<file path="src/rtl/powlib_tdpram.sv">
// rtl/powlib_tdpram.sv - true dual-port RAM with byte enables, 1..3 cycle read latency and read-valid strobes
//
// Optional feature macro: POWLIB_TDPRAM_COLLCHK_EN
//   defined   : coll pulses for one cycle after both ports write overlapping bytes of the same index,
//               and a simulation warning reports the time and index.
//   undefined : coll is tied low and no compare logic exists.
//
// Ports (port B mirrors port A with the b prefix):
//   clk      in   1      rising-edge clock
//   rst      in   1      synchronous active-high reset (memory contents are kept)
//   aidx     in   IW     word index
//   awrdata  in   W      write data
//   awrvld   in   1      write strobe
//   awrbe    in   W/8    byte enables, honoured only when EWBE=1
//   ardvld   in   1      read request
//   ardata   out  W      read data, holds the last delivered word
//   ardvldo  out  1      one-cycle read-data valid, LAT cycles after the request
//   coll     out  1      same-index overlapping write collision pulse
module powlib_tdpram #(
  parameter int W = 32,
  parameter int D = 8,
  parameter logic [W*D-1:0] INIT = '0,
  parameter int EWBE = 0,
  parameter int LAT = 1,
  parameter int WRMODE = 0,
  localparam int IW = (D > 1) ? $clog2(D) : 1,
  localparam int NB = (W >= 8) ? W / 8 : 1
) (
  input  logic          clk,
  input  logic          rst,
  input  logic [IW-1:0] aidx,
  input  logic [W-1:0]  awrdata,
  input  logic          awrvld,
  input  logic [NB-1:0] awrbe,
  input  logic          ardvld,
  output logic [W-1:0]  ardata,
  output logic          ardvldo,
  input  logic [IW-1:0] bidx,
  input  logic [W-1:0]  bwrdata,
  input  logic          bwrvld,
  input  logic [NB-1:0] bwrbe,
  input  logic          brdvld,
  output logic [W-1:0]  brdata,
  output logic          brdvldo,
  output logic          coll
);

  localparam int L = (LAT >= 1 && LAT <= 3) ? LAT : 1;

  if (LAT < 1 || LAT > 3) begin : g_bad_lat
    $fatal(1, "powlib_tdpram: LAT must be in 1..3");
  end

  // Storage starts from the INIT image; reset deliberately leaves it alone.
  logic [D-1:0][W-1:0] mem = INIT;

  function automatic logic [W-1:0] bit_mask(input logic [NB-1:0] be);
    logic [W-1:0] m;
    for (int i = 0; i < W; i++) begin
      m[i] = (EWBE == 0) ? 1'b1 : be[i/8];
    end
    return m;
  endfunction

  logic a_ok, b_ok;

  // Only a non-power-of-two depth can see indices past the end of the array.
  if ((1 << IW) == D) begin : g_pow2
    assign a_ok = 1'b1;
    assign b_ok = 1'b1;
  end else begin : g_range
    assign a_ok = 32'(aidx) < 32'(D);
    assign b_ok = 32'(bidx) < 32'(D);
  end

  logic          same;
  logic [W-1:0]  a_mask, b_mask, a_old, b_old, a_new, b_new, ab_new, a_rword, b_rword;

  always_comb begin
    a_mask = bit_mask(awrbe);
    b_mask = bit_mask(bwrbe);
    a_old  = a_ok ? mem[aidx] : '0;
    b_old  = b_ok ? mem[bidx] : '0;
    a_new  = (a_old & ~a_mask) | (awrdata & a_mask);
    b_new  = (b_old & ~b_mask) | (bwrdata & b_mask);
    same   = (aidx == bidx);
    // Both ports on one word: A owns every byte it enables, B fills only the bytes A leaves alone.
    ab_new = (a_old & ~(a_mask | b_mask)) | (awrdata & a_mask) | (bwrdata & b_mask & ~a_mask);
    // A port only ever sees its own write (write-first); the other port's write is never visible
    // to a read in the same cycle.
    a_rword = !a_ok ? '0 : ((WRMODE != 0 && awrvld) ? a_new : a_old);
    b_rword = !b_ok ? '0 : ((WRMODE != 0 && bwrvld) ? b_new : b_old);
  end

  always_ff @(posedge clk) begin
    if (!rst) begin
      if (awrvld && bwrvld && same) begin
        if (a_ok) mem[aidx] <= ab_new;
      end else begin
        if (awrvld && a_ok) mem[aidx] <= a_new;
        if (bwrvld && b_ok) mem[bidx] <= b_new;
      end
    end
  end

  // Stage 0 is the array read register; later stages only load when the stage before is valid,
  // so the last stage naturally holds the most recently delivered word.
  logic [L-1:0]        a_vld, b_vld;
  logic [L-1:0][W-1:0] a_dat, b_dat;

  always_ff @(posedge clk) begin
    if (rst) begin
      a_vld <= '0;
      b_vld <= '0;
      a_dat <= '0;
      b_dat <= '0;
    end else begin
      a_vld[0] <= ardvld;
      b_vld[0] <= brdvld;
      if (ardvld) a_dat[0] <= a_rword;
      if (brdvld) b_dat[0] <= b_rword;
      for (int i = 1; i < L; i++) begin
        a_vld[i] <= a_vld[i-1];
        b_vld[i] <= b_vld[i-1];
        if (a_vld[i-1]) a_dat[i] <= a_dat[i-1];
        if (b_vld[i-1]) b_dat[i] <= b_dat[i-1];
      end
    end
  end

  assign ardata  = a_dat[L-1];
  assign ardvldo = a_vld[L-1];
  assign brdata  = b_dat[L-1];
  assign brdvldo = b_vld[L-1];

`ifdef POWLIB_TDPRAM_COLLCHK_EN
  logic coll_q;
  logic coll_hit;

  assign coll_hit = awrvld && bwrvld && same && (|(a_mask & b_mask));

  always_ff @(posedge clk) begin
    if (rst) begin
      coll_q <= 1'b0;
    end else begin
      coll_q <= coll_hit;
      if (coll_hit) $warning("powlib_tdpram: write collision at %0t on index %0d", $time, aidx);
    end
  end

  assign coll = coll_q;
`else
  assign coll = 1'b0;
`endif

endmodule

</file>
<file path="config.mk">
export PLATFORM = ihp-sg13g2
export DESIGN_NAME = powlib_tdpram
export DESIGN_NICKNAME = d
export VERILOG_FILES = /design/src/rtl/powlib_tdpram.sv
export SDC_FILE = /design/constraint.sdc
export NUM_CORES = 1
export LEC_CHECK = 0
export ABC_CLOCK_PERIOD_IN_PS = 3000
export BUFFER_PORTS_ARGS = -buffer_cell sg13g2_buf_2
export CAP_MARGIN = 5
export CORE_ASPECT_RATIO = 0.5
export CORE_MARGIN = 20
export CORE_UTILIZATION = 55
export DETAILED_ROUTE_END_ITERATION = 10
export GPL_ROUTABILITY_DRIVEN = 0
export PLACE_DENSITY = 0.74
export REMOVE_ABC_BUFFERS = 1
export SETUP_SLACK_MARGIN = 0.5
export SLEW_MARGIN = 20
export SYNTH_ARGS = -nofsm -noshare
export SYNTH_HDL_FRONTEND = slang
export SYNTH_SLANG_ARGS = --single-unit
export TNS_END_PERCENT = 1
</file>
<file path="constraint.sdc">
create_clock -name clk -period 3 [get_ports clk]
set_input_delay 0.3 -clock clk [delete_from_list [all_inputs] [get_ports clk]]
set_output_delay 0.3 -clock clk [all_outputs]
set_load 0.01 [all_outputs]
</file>
==> impl_metrics.env, run 1 <==
export IMPL_drive_above_1_share=0.0761
export IMPL_antenna_found_initial=0
export IMPL_switchingPower_mw=3.41
export IMPL_crit_fanout=8
export IMPL_hp_class="in -> reg"
export IMPL_synthSimpleGateAreaFrac=0.137
export IMPL_critPathCaptureType="flop"
export IMPL_row_count=53
export IMPL_core_area_um2=81500
export IMPL_synthFlopType="dfrbpq_1"
export IMPL_wl_metal3_um=62100
export IMPL_syn_inst=2910
export IMPL_yosysWarnings=1
export IMPL_drv_slew=0
export IMPL_cts_root_buf="buf_16"
export IMPL_synthMostInstantiatedCell="o21ai_1"
export IMPL_ir_drop_v=0.0172
export IMPL_power_internal_mw=10.9
export IMPL_clockBufferDepth=3
export IMPL_total_power_mw=14.3
export IMPL_die_y_um=243
export IMPL_routedWlPerCell_um=39.2
export IMPL_grt_pass1_wl_um=192000
export IMPL_clkTransAtPathRegs_ns=0.03
export IMPL_hold_viol=0
export IMPL_synth_comb_area_leader="compound AO/OA/AOI/OAI gates"
export IMPL_rsz0062_at_grt="false"
export IMPL_grt_use_total=0.153
export IMPL_pwr_share_clk=0.299
export IMPL_io_pins=151
export IMPL_n_antenna_cell=0
export IMPL_worst_hold_slack_ns=0.249
export IMPL_cts_setup_buffers=0
export IMPL_route_vias_total=25400
export IMPL_fin_crit_sh=0.803
export IMPL_n_tap_cell=0
export IMPL_max_freq_ghz=0.415
export IMPL_cts_made_buffers=50
export IMPL_drtIter0Drc=2970
export IMPL_first_pass_iters=6
export IMPL_powerDensity_nw_per_um2=285
export IMPL_power_frac_seq=0.517
export IMPL_max_cap_violations=0
export IMPL_reg2reg_from="mem[153]"
export IMPL_ys_top_cells_by_count="o21ai_1 (402), dfrbpq_1 (322), mux2_1 (283), buf_1 (275), a221oi_1 (252)"
export IMPL_wl_metal2_um=57400
export IMPL_drv_fanout=0
export IMPL_rrSetupSlack_ns=1.96
export IMPL_viasPerCell=7.47
export IMPL_crit_type="in -> reg"
export IMPL_dp_hpwl_um=102000
export IMPL_synth_seq_area_share=0.347
export IMPL_route_metal4_wl_um=12700
export IMPL_reg2reg_depth=5
export IMPL_grt_overflow=0
export IMPL_cts_hold_buffers=0
export IMPL_min_path_cells=3
export IMPL_netlist_area_leader_share=0.347
export IMPL_setup_viol_count_final=0
export IMPL_crit_arrival_ns=2.56
export IMPL_maxSlewHeadroom=0.673
export IMPL_htreeDepth=3
export IMPL_final_nets=3481
export IMPL_tightest_slew_ns=0.820
export IMPL_yosysUniqueCellTypes=33
export IMPL_multiInputGateArea_um2=24100
export IMPL_netlist_top_cells_area="dfrbpq_1 (35%), mux2_1 (11%), a221oi_1 (8.0%), o21ai_1 (8.0%), mux4_1 (5.7%)"
export IMPL_die_area_um2=109000
export IMPL_synth_seq_cells=322
export IMPL_combPwrFrac=0.184
export IMPL_clock_latency_ns=0.28
export IMPL_fillers=4138
export IMPL_muxShareOfSynthArea=0.170
export IMPL_grt_pass1_vias=23500
export IMPL_drtAntennaViolNets=0
export IMPL_synth_area_leader_cell="dfrbpq_1"
export IMPL_drc_errors=0
export IMPL_regToRegEndpoint="ardata[25]"
export IMPL_cts_resized=0
export IMPL_hp_start="awrdata[3]"
export IMPL_cts_tree="done"
export IMPL_grt_start_max_net_pins=9
export IMPL_synth_compound_area_share=0.222
export IMPL_worst_slack_ns=0.592
export IMPL_seq_area_um2=15800
export IMPL_initial_core_util=0.559
export IMPL_fin_skew_ns=0.00457
export IMPL_clock_sinks=322
export IMPL_yosys_area_share_xor_xnor=0.000957
export IMPL_numPortBuffers=141
export IMPL_die_w_um=447
export IMPL_leakage_nw=2260
export IMPL_wirelength_um=134000
export IMPL_period_minus_slack_ns=2.41
export IMPL_finish_utilization=0.618
export IMPL_syn2layout_area_growth_pct=10.7
export IMPL_cp_required_ns=3.15
export IMPL_outcome="completed"
export IMPL_synth_cell_area_um2=45500
export IMPL_worst_setup_path_start_kind="input pin"
export IMPL_synth_area_per_cell_um2=15.6
export IMPL_p_sw_frac=0.238
export IMPL_pre_cts_slack_ns=0.477
export IMPL_min_to="mem[195]"
==> flip-flops by register name, indices dropped and copies added (netlist names) <==
name / count
ardata: 32
mem: 256
brdata: 32
brdvldo: 1
ardvldo: 1
==> how the worst max path moves through the flow <==
stage             from       end  slack, ns
2_1_floorplan  aidx[1]  mem[186]      -1.38
3_5_place_dp   aidx[0]  mem[158]       0.48
5_1_grt        aidx[0]  mem[159]       0.63
6_report       aidx[0]  mem[158]       0.59
4_1_cts        aidx[0]  mem[158]       0.79
3_3_place_gp   aidx[0]  mem[153]       0.53
==> power groups by stage <==
stage / combinational, mW / clock (mW) / sequential (mW)
final: 2.64 / 4.29 / 7.42
after global routing: 2.84 / 4.41 / 7.48
after CTS: 2.57 / 4.25 / 7.39
after detailed placement: 2.56 / 0 / 7.43
after global placement: 2.47 / 0 / 7.39
after floorplan: 1.78 / 0 / 7.20
==> cells by family (layout without fill, tap and decap cells) <==
kind of cell / after synthesis / count (layout)
AO/OA/AOI/OAI: 936 / 936
XOR/XNOR: 3 / 3
buffers and inverters: 625 / 797
flip-flops: 322 / 322
multiplexers: 351 / 351
other: 2 / 323
AND/OR/NAND/NOR: 671 / 671
==> layer usage <==
| metal | share of wire | global-route usage |
|---|---|---|
| Metal2 | 0.43 | 0.355 |
| Metal3 | 0.47 | 0.259 |
| Metal4 | 0.095 | 0.00894 |
| Metal5 | 0.0099 | 0.00250 |
==> critical path, stage by stage <==
cell      delay (ns)
buf_2           0.10
buf_2           0.16
xnor2_1         0.13
nand4_1         0.36
nor3_1          0.76
buf_2           0.30
buf_1           0.26
a221oi_1        0.14
o21ai_1         0.06
==> final cells by class <==
type | count | area share
clock buffer | 58 | 0.0522
inverter | 132 | 0.0143
multi-input combinational | 1961 | 0.479
sequential | 322 | 0.313
tie | 323 | 0.0465
timing repair buffer | 607 | 0.0951
==> per-stage QoR <==
step / std cells / cell area (um^2) / TNS (ns)
after floorplan: 2738 / 42900 / -256.71
after global placement: 3345 / 47700 / 0
after detailed placement: 3345 / 47700 / 0
after CTS: 3403 / 50400 / 0
after global routing: 3403 / 50400 / 0
final: 3403 / 50400 / 0
==> placed cells by master (no fill, tap or decap), types with 97 or more instances in the layout <==
master,synthesis,final
o21ai_1,402,402
tiehi,1,322
buf_2,116,187
dfrbpq_1,322,322
and3_1,97,97
buf_1,275,414
nand2b_1,156,156
a221oi_1,252,252
a21oi_1,174,174
inv_1,131,131
nor3_1,118,118
and2_1,109,109
mux2_1,283,283
(Power assumes the default switching activity.)
==> run 2, diff against run 1 <==
- ABC_CLOCK_PERIOD_IN_PS: 3000 -> 2500
- clock period: 3 -> 2.5 ns (I/O delays scaled with it)
==> impl_metrics.env, run 2 (synthesis gave the netlist of run 1 again) <==
export IMPL_cp_required_ns=2.65
export IMPL_drc_errors=0
export IMPL_grt_overflow=0
export IMPL_min_path_cells=3
export IMPL_clockBufferDepth=3
export IMPL_clkTransAtPathRegs_ns=0.03
export IMPL_drtIter0Drc=2680
export IMPL_drv_fanout=0
export IMPL_cts_resized=0
export IMPL_dp_hpwl_um=102000
export IMPL_cts_root_buf="buf_16"
export IMPL_reg2reg_depth=5
export IMPL_rsz0062_at_grt="false"
export IMPL_max_cap_violations=0
export IMPL_finalInstanceArea_um2=50800
export IMPL_max_freq_ghz=0.525
export IMPL_htreeDepth=3
export IMPL_powerDensity_nw_per_um2=338
export IMPL_pre_cts_slack_ns=0.392
export IMPL_final_cell_mix="buf_1 (419), o21ai_1 (402), dfrbpq_1 (322), tiehi (322), mux2_1 (283)"
export IMPL_die_y_um=243
export IMPL_crit_buf_inv=4
export IMPL_drive_above_1_share=0.0827
export IMPL_rrSetupSlack_ns=1.46
export IMPL_clock_sinks=322
export IMPL_io_pins=151
export IMPL_fin_skew_ns=0.00420
export IMPL_hold_viol=0
export IMPL_leakage_nw=2230
export IMPL_cts_made_buffers=50
export IMPL_cts_setup_buffers=0
export IMPL_drv_slew=0
export IMPL_route_vias_total=25300
export IMPL_setup_viol_count_final=0
export IMPL_n_antenna_cell=0
export IMPL_critPathSlowestCell="nand2_1"
export IMPL_antenna_found_initial=0
export IMPL_drtAntennaViolNets=0
export IMPL_grt_pass1_wl_um=193000
export IMPL_initial_core_util=0.559
export IMPL_maxSlewHeadroom=0.697
export IMPL_route_metal4_wl_um=13000
export IMPL_wl_metal2_um=57500
export IMPL_crit_arrival_ns=2.05
export IMPL_wirelength_um=135000
export IMPL_numPortBuffers=141
export IMPL_largest_reg_flops=256
export IMPL_viasPerCell=7.38
export IMPL_wl_metal3_um=62800
export IMPL_critPathMaxStageDelay_ns=0.36
export IMPL_final_common_cell="buf_1"
export IMPL_cts_tree="done"
export IMPL_critical_path_depth=9
export IMPL_fin_crit_sh=0.762
export IMPL_worst_hold_slack_ns=0.207
export IMPL_worst_slack_ns=0.596
export IMPL_grt_pass1_vias=23700
export IMPL_grt_use_total=0.155
export IMPL_outcome="completed"
export IMPL_routedWlPerCell_um=39.2
export IMPL_critPathCaptureType="flop"
export IMPL_hp_class="in -> reg"
export IMPL_period_minus_slack_ns=1.90
export IMPL_die_area_um2=109000
export IMPL_worst_path_dominant_cell_family="simple AND/OR/NAND/NOR gates"
export IMPL_hp_start="awrdata[1]"
export IMPL_ir_drop_v=0.0231
export IMPL_placed_cell_area_um2=48200
export IMPL_grt_start_max_net_pins=9
export IMPL_syn2layout_area_growth_pct=11.7
export IMPL_crit_fanout=8
export IMPL_cts_hold_buffers=0
export IMPL_final_nets=3511
export IMPL_fillers=4155
export IMPL_n_tap_cell=0
export IMPL_reg2reg_from="mem[153]"
export IMPL_die_w_um=447
export IMPL_tightest_slew_ns=0.759
export IMPL_max_flop_register="mem"
export IMPL_core_area_um2=81500
export IMPL_path_cells="buf_2, buf_2, and2_1, nand2_1, nor3_1, buf_1, buf_1, a221oi_1, o21ai_1"
export IMPL_first_pass_iters=5
export IMPL_row_count=53
export IMPL_setup_worst_path_start="aidx[0]"
export IMPL_clock_latency_ns=0.28
export IMPL_worst_setup_path_start_kind="input pin"
export IMPL_crit_type="in -> reg"
[run 2: changes by cell type in the layout (fill, tap and decap cells not counted)]
cell / change
buf_4: +9
buf_8: +10
buf_2: +6
buf_1: +5
[run 2: worst paths after layout]
kind	end
worst max-delay path	mem[254]
worst min register to register	brdata[15]
worst min-delay path	mem[161]
worst max register to register	ardata[25]
[run 2: tightest hold or removal path, stage by stage]
cell,delay (ns)
buf_2,0.07
nor3_1,0.04
a221oi_1,0.06
[run 2: metrics by stage]
step	cells	total power [mW]	TNS, ns	util
global route	3433	17.7	0	0.624
CTS	3433	17.0	0	0.624
global placement	3375	11.8	0	0.592
finish	3433	17.2	0	0.624
floorplan	2738	10.8	-371.91	-
detailed placement	3375	12.0	0	0.592
[run 2: per-layer routing]
metal,track usage,up-vias,part of all wire
Metal5,0.00136,-,0.0099
Metal4,0.0138,130,0.096
Metal3,0.264,1914,0.47
Metal2,0.351,11700,0.43
Metal1,-,11600,-
[run 2: layout make-up]
class / instances / area, um^2 / area share
timing repair buffer: 637 / 5250 / 0.103
tie: 323 / 2340 / 0.0461
inverter: 132 / 720 / 0.0142
sequential: 322 / 15800 / 0.310
multi-input combinational: 1961 / 24100 / 0.474
clock buffer: 58 / 2630 / 0.0518
[run 2: power breakdown]
group / internal (mW) / total [mW] / switching (mW)
registers: 8.14 / 8.88 / 0.737
logic: 1.62 / 3.19 / 1.57
clock network: 3.37 / 5.12 / 1.75
==> run 3, diff against run 2 <==
- ABC_AREA: not set -> 1
- ABC_CLOCK_PERIOD_IN_PS: 2500 -> 1680
- PLACE_DENSITY: 0.74 -> 0.76
- clock period: 2.5 -> 1.68 ns (I/O delays scaled with it)
==> impl_metrics.env, run 3 <==
export IMPL_outcome="completed"
export IMPL_htreeDepth=3
export IMPL_clkTransAtPathRegs_ns=0.02
export IMPL_initial_core_util=0.562
export IMPL_grt_use_total=0.146
export IMPL_ir_drop_v=0.0188
export IMPL_grt_overflow=0
export IMPL_hold_viol=0
export IMPL_yosysUniqueCellTypes=29
export IMPL_final_nets=6218
export IMPL_crit_arrival_ns=1.41
export IMPL_synth_cell_area_um2=63000
export IMPL_setup_viol_count_final=0
export IMPL_synth_area_per_cell_um2=11.5
export IMPL_synth_seq_area_share=0.251
export IMPL_fin_skew_ns=0.00656
export IMPL_grt_pass1_wl_um=254000
export IMPL_n_tap_cell=0
export IMPL_final_cell_mix="nand2_1 (1,855), a21oi_1 (602), buf_1 (457)"
export IMPL_period_minus_slack_ns=1.25
export IMPL_yosysWarnings=1
export IMPL_antenna_found_initial=0
export IMPL_fin_crit_sh=0.742
export IMPL_hp_start="brdvld"
export IMPL_synth_area_leader_cell="dfrbpq_1"
export IMPL_cts_root_buf="buf_16"
export IMPL_crit_fanout=8
export IMPL_largest_reg_flops=256
export IMPL_grt_pass1_vias=35200
export IMPL_drive_above_1_share=0.136
export IMPL_final_common_cell="nand2_1"
export IMPL_synthMostInstantiatedCell="nand2_1"
export IMPL_viasPerCell=6.23
export IMPL_tightest_slew_ns=0.356
export IMPL_numPortBuffers=141
export IMPL_hp_class="in -> reg"
export IMPL_worst_setup_path_start_kind="input pin"
export IMPL_worst_hold_slack_ns=0.194
export IMPL_synth_seq_cells=322
export IMPL_cts_hold_buffers=0
export IMPL_placed_cell_area_um2=64100
export IMPL_max_freq_ghz=0.803
export IMPL_grt_start_max_net_pins=9
export IMPL_clock_sinks=322
export IMPL_drc_errors=0
export IMPL_syn_inst=5493
export IMPL_cp_required_ns=1.85
export IMPL_clock_latency_ns=0.29
export IMPL_routedWlPerCell_um=27.4
export IMPL_cts_made_buffers=50
export IMPL_io_pins=151
export IMPL_leakage_nw=3190
export IMPL_synthFlopType="dfrbpq_1"
export IMPL_pre_cts_slack_ns=-0.0549
export IMPL_reg2reg_from="mem[240]"
export IMPL_worst_slack_ns=0.434
export IMPL_netlist_top_cells_area="dfrbpq_1 (25%), nand2_1 (21%), a21oi_1 (8.7%), nand3_1 (6.1%), buf_8 (5.8%)"
export IMPL_core_area_um2=112000
export IMPL_path_cells="buf_4, buf_1, nand3_1, buf_4, buf_1, buf_4, buf_1, nand2_1, nand3_1, nand2_1, nand2_1, nand2_1, nand2_1"
export IMPL_critPathSlowestCell="buf_1"
export IMPL_max_flop_register="mem"
export IMPL_route_vias_total=38300
export IMPL_max_cap_violations=0
export IMPL_critPathCaptureType="flop"
export IMPL_drv_fanout=0
export IMPL_first_pass_iters=5
export IMPL_die_w_um=518
export IMPL_crit_type="in -> reg"
export IMPL_wirelength_um=169000
export IMPL_die_y_um=279
export IMPL_die_area_um2=145000
export IMPL_fillers=6411
export IMPL_powerDensity_nw_per_um2=390
export IMPL_setup_worst_path_start="aidx[0]"
export IMPL_ys_top_cells_by_count="nand2_1 (1,856), a21oi_1 (602), nand3_1 (426), dfrbpq_1 (322), inv_1 (304)"
export IMPL_drtAntennaViolNets=0
export IMPL_netlist_area_leader_share=0.251
export IMPL_clockBufferDepth=3
export IMPL_cts_tree="done"
export IMPL_drtIter0Drc=3119
export IMPL_critPathMaxStageDelay_ns=0.17
export IMPL_rsz0062_at_grt="true"
export IMPL_finalInstanceArea_um2=67000
export IMPL_drv_slew=0
export IMPL_n_antenna_cell=0
export IMPL_crit_top_cell="nand2_1"
export IMPL_row_count=62
export IMPL_maxSlewHeadroom=0.858
export IMPL_syn2layout_area_growth_pct=6.38
export IMPL_dp_hpwl_um=130000
-- run 3: cell types whose count changed after synthesis, sizes merged, moves of 192 or more --
cell    before   now
nand2       77  1975
a21oi      174   787
a221oi     252     0
nand3        5   426
nor2        57   249
mux2       283     0
nor2b       24   290
-- run 3: layer usage --
metal / vias up / global-route usage / routed length [um]
Metal3: 2542 / 0.242 / 77000
Metal4: 68 / 0.0116 / 16800
Metal5: - / 0.0000462 / 559
Metal1: 18600 / - / -
Metal2: 17100 / 0.342 / 74200
-- run 3: logic make-up after synthesis --
family	after synthesis	share of synthesized area
AND/OR/NAND/NOR	3158	0.401
AO/OA/AOI/OAI	1081	0.172
buffers and inverters	927	0.176
flip-flops	322	0.251
XOR/XNOR	3	0.000692
other	2	0.000231
-- run 3: timing repair --
item | 4_1_cts | 5_1_grt
resized for setup | 18 | 17
setup endpoints to repair | 175 | 272
pin swaps | 4 | 4
setup buffers | 8 | 6
-- run 3: final cells by class --
class,instances,area [um^2],share of cell area
Clock buffer,58,2630,0.0393
Inverter,312,1740,0.0260
Multi-Input combinational cell,4242,36100,0.539
Sequential cell,322,15800,0.236
Tie cell,323,2340,0.0350
Timing Repair Buffer,883,8380,0.125
-- run 3: path summary, 6_finish.rpt --
check,to,slack (ns),depth (start not counted)
setup / recovery,mem[118],0.43,13
hold / removal,brdata[5],0.19,3
setup reg to reg,ardata[16],0.65,7
hold reg to reg,mem[194],0.30,2
-- run 3: critical path: cells and delay by family --
family,cells,cell delay [ns]
buffers and inverters,6,0.74
and+or+nand+nor,7,0.49
-- run 3: through the flow --
step           setup TNS, ns  utilization  instances  power, mW
6_report                   0        0.598       6140       26.1
2_1_floorplan       -1453.55            -       5199       16.3
3_3_place_gp               0        0.571       6062       18.0
4_1_cts                    0        0.597       6134       25.9
5_1_grt                    0        0.598       6140       27.1
3_5_place_dp          -0.349        0.572       6068       18.3
-- run 3: where the power goes --
group | switching [mW] | internal (mW)
Combinational | 3.61 | 2.22
Clock | 2.72 | 5.02
Sequential | 0.842 | 11.7
